===== src/rtl/ysyx_24120013_mp_regfile.sv =====
// Multi-port register file: 2 write ports, NUM_RD registered read ports, per-entry busy scoreboard.
// Latency: 1 cycle from read enable to rdata/rbusy; writes and issues take effect at the edge.
// Backpressure: none, every port is accepted each cycle. Optional macro YSYX_24120013_RF_BYPASS_EN forwards same-edge writes to reads.
module ysyx_24120013_mp_regfile #(
    parameter int ADDR_WIDTH = 5,
    parameter int DATA_WIDTH = 32,
    parameter int NUM_RD     = 2
) (
    input  logic                           clk,
    input  logic                           rst,
    input  logic                           wen0,
    input  logic                           wen1,
    input  logic [ADDR_WIDTH-1:0]          waddr0,
    input  logic [ADDR_WIDTH-1:0]          waddr1,
    input  logic [DATA_WIDTH-1:0]          wdata0,
    input  logic [DATA_WIDTH-1:0]          wdata1,
    input  logic [NUM_RD-1:0]              ren,
    input  logic [NUM_RD*ADDR_WIDTH-1:0]   raddr,
    output logic [NUM_RD*DATA_WIDTH-1:0]   rdata,
    output logic [NUM_RD-1:0]              rbusy,
    input  logic                           iss_en,
    input  logic [ADDR_WIDTH-1:0]          iss_addr
);

    localparam int NUM_ENT = 1 << ADDR_WIDTH;

    logic [DATA_WIDTH-1:0]        mem_q [NUM_ENT];
    logic [DATA_WIDTH-1:0]        mem_d [NUM_ENT];
    logic [NUM_ENT-1:0]           busy_q, busy_d;
    // Low through the first edge after reset release so that edge is ignored.
    logic                         run_q;
    logic [NUM_RD*DATA_WIDTH-1:0] rdata_q, rdata_d;
    logic [NUM_RD-1:0]            rbusy_q, rbusy_d;

    logic [ADDR_WIDTH-1:0]        rd_addr;
    logic [DATA_WIDTH-1:0]        rd_val;
    logic                         rd_busy;

    assign rdata = rdata_q;
    assign rbusy = rbusy_q;

    // Next entry/busy state: port 1 beats port 0, an issue beats a write-clear, entry 0 is never touched.
    always_comb begin
        for (int i = 0; i < NUM_ENT; i++) begin
            mem_d[i] = mem_q[i];
        end
        busy_d = busy_q;
        if (run_q) begin
            for (int i = 1; i < NUM_ENT; i++) begin
                if (wen1 && (waddr1 == ADDR_WIDTH'(i))) begin
                    mem_d[i] = wdata1;
                end else if (wen0 && (waddr0 == ADDR_WIDTH'(i))) begin
                    mem_d[i] = wdata0;
                end
                if (iss_en && (iss_addr == ADDR_WIDTH'(i))) begin
                    busy_d[i] = 1'b1;
                end else if ((wen1 && (waddr1 == ADDR_WIDTH'(i))) ||
                             (wen0 && (waddr0 == ADDR_WIDTH'(i)))) begin
                    busy_d[i] = 1'b0;
                end
            end
        end
        mem_d[0]  = '0;
        busy_d[0] = 1'b0;
    end

    // Read data/busy capture per port; disabled ports hold their last value.
    always_comb begin
        rdata_d = rdata_q;
        rbusy_d = rbusy_q;
        rd_addr = '0;
        rd_val  = '0;
        rd_busy = 1'b0;
        for (int k = 0; k < NUM_RD; k++) begin
            if (run_q && ren[k]) begin
                rd_addr = raddr[k*ADDR_WIDTH +: ADDR_WIDTH];
                rd_val  = mem_q[rd_addr];
                rd_busy = busy_q[rd_addr];
`ifdef YSYX_24120013_RF_BYPASS_EN
                // Forward the write landing on this edge; busy reads as cleared unless re-issued now.
                if (rd_addr != '0) begin
                    if (wen1 && (waddr1 == rd_addr)) begin
                        rd_val  = wdata1;
                        rd_busy = iss_en && (iss_addr == rd_addr);
                    end else if (wen0 && (waddr0 == rd_addr)) begin
                        rd_val  = wdata0;
                        rd_busy = iss_en && (iss_addr == rd_addr);
                    end
                end
`endif
                rdata_d[k*DATA_WIDTH +: DATA_WIDTH] = rd_val;
                rbusy_d[k]                          = rd_busy;
            end
        end
    end

    // State registers with asynchronous clear; reset also drops any pending scoreboard state.
    always_ff @(posedge clk or negedge rst) begin
        if (!rst) begin
            run_q   <= 1'b0;
            busy_q  <= '0;
            rdata_q <= '0;
            rbusy_q <= '0;
            for (int i = 0; i < NUM_ENT; i++) begin
                mem_q[i] <= '0;
            end
        end else begin
            run_q   <= 1'b1;
            busy_q  <= busy_d;
            rdata_q <= rdata_d;
            rbusy_q <= rbusy_d;
            for (int i = 0; i < NUM_ENT; i++) begin
                mem_q[i] <= mem_d[i];
            end
        end
    end

endmodule


===== config.mk =====
export PLATFORM = ihp-sg13g2
export DESIGN_NAME = ysyx_24120013_mp_regfile
export DESIGN_NICKNAME = d
export VERILOG_FILES = /design/src/rtl/ysyx_24120013_mp_regfile.sv
export SDC_FILE = /design/constraint.sdc
export NUM_CORES = 2
export LEC_CHECK = 0
export ABC_AREA = 1
export BUFFER_PORTS_ARGS = -buffer_cell sg13g2_buf_2
export CAP_MARGIN = 10
export CORE_ASPECT_RATIO = 0.75
export CORE_MARGIN = 20
export CORE_UTILIZATION = 65
export CTS_BUF_LIST = sg13g2_buf_8
export DETAILED_ROUTE_END_ITERATION = 12
export HOLD_SLACK_MARGIN = 0.05
export PLACE_DENSITY = 0.83
export SYNTH_ARGS = -nofsm -noshare
export SYNTH_HDL_FRONTEND = slang
export SYNTH_SLANG_ARGS = --single-unit

===== constraint.sdc =====
create_clock -name clk -period 3.1 [get_ports clk]
set_input_delay 0.93 -clock clk [delete_from_list [all_inputs] [get_ports clk]]
set_output_delay 0.93 -clock clk [all_outputs]
set_load 0.02 [all_outputs]

== Word-level counts from Yosys, hierarchy flattened ==
Cells that the tools add are included.
Storage, ports and cells
  register bits: 1090
  input bits: 96
  output and inout port bits: 66
  logic and storage cells: 550
Cells by class
  $lt $le $gt $ge: 4
  equal/unequal tests: 93
  multiplexer cells: 134
  bitwise gates (word level): 2
  reduce and logical (&&, ||, !) cells: 250
Operators with widths (number)
  two-way mux 32 bit: 66
  binary-select mux 32 bit (select 5 bit): 2
  equality test 5 bit, second input constant: 48
  AND reduction 2 bit: 62
  nonzero test 2 bit: 62
  equality test 5 x 4 -> 1 bit, second input constant: 24
  logical AND 1 bit: 95
  two-way mux 1 bit: 64
  equality test 5 x 3 -> 1 bit, second input constant: 12
  logical OR 1 bit: 31
  equality test 5 x 2 -> 1 bit, second input constant: 6
  equality test 5 x 1 -> 1 bit, second input constant: 3
  greater-or-equal comparator 6 bit, second input constant: 2
  less-than comparator 5 x 6 -> 1 bit, second input constant: 2
  inverter 5 -> 6 bit: 2
  binary-select mux 1 bit (select 5 bit): 2

== Depth between registers and ports, before layout ==
  depth after elaboration: 5
  depth in mapped cells: 14
  mapped depth without buffers: 11

== Worst setup path after synthesis ==
No wires, ideal clock.
  path type: in2reg
  start: input raddr[0]
  end: register rdata_q[15] (netlist: rdata[15])
  library setup time: 0.121 ns
  arrival time: 1.802 ns
  data required time: 2.979 ns
  slack: 1.177 ns
  stages on the path: 13
  buffers on the path: 5
  path through: buf_8 > inv_4 > buf_16 > nor2_2 > buf_8 > buf_16 > buf_16 > o21ai_1 > a21oi_1 > nor2_1 > nand2_2 > nand3_1 > a21oi_2
On the way
  longest elaborated chain between the ends: 4
Ends and longest elaborated chain
  from (decl): RTL line 18  | input logic [NUM_RD*ADDR_WIDTH-1:0] raddr,
  inverter 5 -> 6 bit (not written as such): RTL line 77  | rd_val = mem_q[rd_addr];
  binary-select mux 32 bit (select 5 bit): RTL line 77
  two-way mux 32 bit (not written as such) (2 in a row): RTL line 77
  to (signal assigned): RTL line 110  | rdata_q <= rdata_d;
  to (decl): RTL line 32  | logic [NUM_RD*DATA_WIDTH-1:0] rdata_q, rdata_d;
Every way passes these cells. The select of a mux whose other input is x is not followed.
A chain may end at the register's enable or synchronous reset.

== Final worst setup path ==
  start: input wen1
  end: register mem_q[505] (netlist name)
On the way
  longest elaborated chain between the ends: 3
  elaborated cells on any way between the ends: 4
  classes of those cells: 1 x mux; 3 x reduce/logical
Ends and longest elaborated chain
  from (decl): RTL line 12  | input logic wen1,
  logical AND 1 bit *: RTL line 50  | if (wen1 && (waddr1 == ADDR_WIDTH'(i))) begin
  nonzero test 2 bit (no source line)
  AND reduction 2 bit (no source line)
  to (signal, indexed assignment): RTL line 113  | mem_q[i] <= mem_d[i];
  to (decl): RTL line 27  | logic [DATA_WIDTH-1:0] mem_q [NUM_ENT];
Every way passes the cells marked *; elsewhere a longest branch is shown, timed or not.

==> impl_summary.md <==
Place
The wire-length estimate of the detail-placed layout is 362 mm. The worst slack at placement is -172 ps. Input and output buffers added on the ports amount to 161. The placer's final routability congestion estimate is 0.639. After detailed placement, the design holds a cell count of 11900.

Global routing
The initial antenna violation count is 7. After global routing the overflow that remains totals 0. The via count of the first global-routing pass came to 78400. The first global-routing pass estimated 646 mm of wire. Entering global routing, the biggest net connects 17 pins. The overall routing resource usage is 22.0%.

Setup path
The setup path with the least slack is of type in -> reg. The worst register-to-register path ends at rdata[1]. The largest stage delay on the critical path is 740 ps.

Among the stages of the critical path, the cell type that occurs most often is buf_2. The register-to-register setup slack is 840 ps. STA puts the critical path data required time at 3450 ps.

The worst setup path is captured at a flip-flop. The startpoint identified for the worst register-to-register timing path is run_q. The highest fanout seen on the critical path is 8. The worst register-to-register path has a depth of 7. STA puts the critical path data arrival time at 3140 ps. The worst setup path is launched from an input port. On the critical path, the stage with the largest delay is an instance of a21oi_2. Traced cell by cell, the critical path runs through buf_2, nand2_2, nor3_2, nand3_1, a21oi_2, buf_2, buf_2, nor2_1, a21oi_1.

Power and ir drop
The part of the total power dissipated in the clock network is 20.8%. The switching power total is 10.6 mW. For this design the ratio of total power to cell area is 286 nW/µm².

The cell leakage power is 5150 nW. The combinational power share is 17.5%. The switching fraction of total power is 25.4%. The internal power consumption is 31.1 mW. Registers are responsible for 61.7% of the overall power.

The maximum vdd ir drop is 0.00761 V.

Synthesis
In this run the cell area of the synthesized design comes to 142000 µm². In the post-synthesis netlist, the biggest area contributors are dfrbpq_1, a21oi_1, nor2_1. The yosys synthesis warning count is 1. Synthesis instantiated 27 different standard cells from the library. The synthesized netlist devotes 27.4% of its cell area to simple gates. The share of Yosys cell area claimed by the top area cell type is 37.7%. The combinational family with the most area after synthesis is simple AND/OR/NAND/NOR gates.

The net count after synthesis is 11100. Synthesis produced a netlist whose cell count is 11000. The post-synthesis cell type with the largest combined area is dfrbpq_1. The portion of netlist area occupied by mux cells is 0.0640%. The area fraction in compound gates after synthesis is 20.5%. The share of the yosys chip area belonging to registers is 37.7%.

The number of synthesized register bits is 1090. The per-instance average area after synthesis is 12.9 µm². Of the total synthesized cell area, the portion taken by XOR and XNOR cells is 0%.

STA
The sum of negative setup slack is 0 ps. The max-fanout violation count is 1. Setup repair after global routing left no endpoint under its margin. The worst pin sits at a relative slew slack of 71.7%.

The final hold violation count is 0. The count of final max-slew check failures is 0. After layout, the minimum clock period comes to 2790 ps. The worst setup margin is 310 ps. At the pin with the least slew margin, the transition time is 709 ps. The top achievable clock speed is 358 MHz. On the final layout, the worst clock skew is 26.1 ps. The final cycle utilization of the critical path is 90.0%. The number of endpoints failing setup at the final stage is 0.

Detailed routing
The starting DRC count in detailed routing is 10300. The post-detailed-route wirelength per cell is 37.7 µm. Once detail routing completed, the nets flagged for antenna violations numbered 0. After detailed routing, the total wire length is 456 mm. In the routed design, unresolved DRC markers number 0. The post-route Metal2 wirelength is 169 mm.

The Metal4 wirelength from detailed routing is 73.6 mm. The number of vias in the routed layout is 88200. The routed via count divided by cell count is 7.28. The first detailed-routing pass took 5 iterations. Wire segments on Metal3 add up to 206 mm in the final route.

Worst hold path
The tightest min-delay check is of the reg -> reg type. The worst hold path terminates at rdata[20]. In this run the most critical hold path is launched from rdata[20]. The worst hold path passes through 2 cells.

Layout
Compared with the post-synthesis result, the final layout area differs by 2.87%. The final layout contains 12200 nets. Of the cells placed in the final design, the portion with a size suffix greater than 1 is 6.44%. The library cell used most frequently in the layout, excluding fill and tap cells, is a21oi_1. Leaving out fill and tap cells, the most frequent cells in the layout are a21oi_1, nor2_1, nand2_1, buf_1, dfrbpq_1. Excluding fillers, the count of instances in the completed layout stands at 12100.

Clock tree
The clock latency at the later pin of the worst-skew pair is 490 ps. In this run the clock root is driven by a buf_8. The clock-pin slew reported for the worst setup and hold paths after clock tree synthesis is 30 ps. The post-CTS repair timing setup buffer count is 0. The clock passes through at most 4 buffers. The CTS tree is built. The number of cells upsized or downsized after cts is 0. The number of buffers added to fix hold violations after cts is 0. The clock tree synthesis step divided the H-tree into 5 levels. The count of clock tree sinks is 1090. The number of buffers created by CTS is 186.

Floorplan
The initial utilization of the core area, before any placement, comes to 65.6%. During I/O placement, the number of pins put on the boundary was 162. The core area is 216000 µm². For this floorplan the total number of well-tap instances is 0. The die boundary height is 444 µm.

The width of the chip is 579 µm. The die covers 257000 µm². The initialized floorplan defines 106 standard-cell rows.

Run status
The final reports fail on max-fanout violations. The flow ran to the end, but the final reports show violations.

Job
Across the run, the number of max-cap violations was 0.
==> power groups by stage <==
| stage | clock network, mW | logic, mW | registers [mW] |
|---|---|---|---|
| after floorplan | 0 | 5.09 | 25.0 |
| after global placement | 0 | 6.63 | 25.6 |
| after detailed placement | 0 | 6.98 | 25.7 |
| after CTS | 8.44 | 7.03 | 25.6 |
| after global routing | 8.95 | 7.98 | 25.9 |
| final | 8.67 | 7.31 | 25.7 |
==> layout make-up <==
class | instances | area (µm²)
Inverter | 515 | 2860
Fill cell | 11000 | 70100
Multi-Input combinational cell | 8254 | 68000
Antenna cell | 5 | 27.2
Clock buffer | 197 | 4650
Timing Repair Buffer | 2057 | 16800
Sequential cell | 1090 | 53400
Tie cell | 1 | 7.26
==> synthesized netlist by cell type, drive strengths merged <==
master  count
nand3b     13
mux2        5
buf      1158
dfrbpq   1090
nor2b      31
a22oi      35
o21ai     545
inv       515
nand2b    187
nand3     556
nor2     2469
nand2    1683
a21o        2
tiehi       1
nor3      149
a21oi    2579
==> sequential cells by signal (all words and copies together) (netlist names) <==
name and count:
run_q 1, rbusy 2, mem_q 992, rdata 64
busy_q 31
==> metrics by stage <==
stage	hold WS (ps)	total power [mW]	area [µm²]	utilization (%)
after CTS	296	41.0	146000	67.5
after global placement	283	32.2	141000	65.4
after floorplan	281	30.1	142000	-
after global routing	318	42.8	146000	67.5
after detailed placement	286	32.7	141000	65.4
final	297	41.7	146000	67.5
==> layer usage <==
layer | up-vias | GRT usage (%) | share of wire [%]
Metal3 | 8624 | 36.3 | 45
Metal4 | 747 | 5.27 | 16
Metal2 | 39900 | 47.2 | 37
Metal5 | - | 0.623 | 1.9
Metal1 | 38900 | - | -
==> cells by family after synthesis <==
family                 after synthesis
AOI/OAI and AO/OA                 3161
buffers and inverters             1673
DFF                               1090
muxes                                5
other                                1
and+or+nand+nor                   5088
==> worst max-delay path, delay by kind of cell <==
kind	cells	cell delay (ps)
compound gates	2	820
buf+inv	3	540
simple gates	4	850
==> worst max path at each step <==
| stage | slack (ps) | end | startpoint |
|---|---|---|---|
| 3_3_place_gp | -110 | mem_q[489] | wen1 |
| 6_report | 310 | mem_q[505] | wen1 |
| 5_1_grt | 300 | mem_q[505] | wen1 |
| 2_1_floorplan | 1180 | rdata[15] | raddr[0] |
| 3_5_place_dp | -170 | mem_q[480] | wen1 |
| 4_1_cts | 380 | mem_q[505] | wen1 |
No activity file was read; power rests on OpenSTA's default activity.
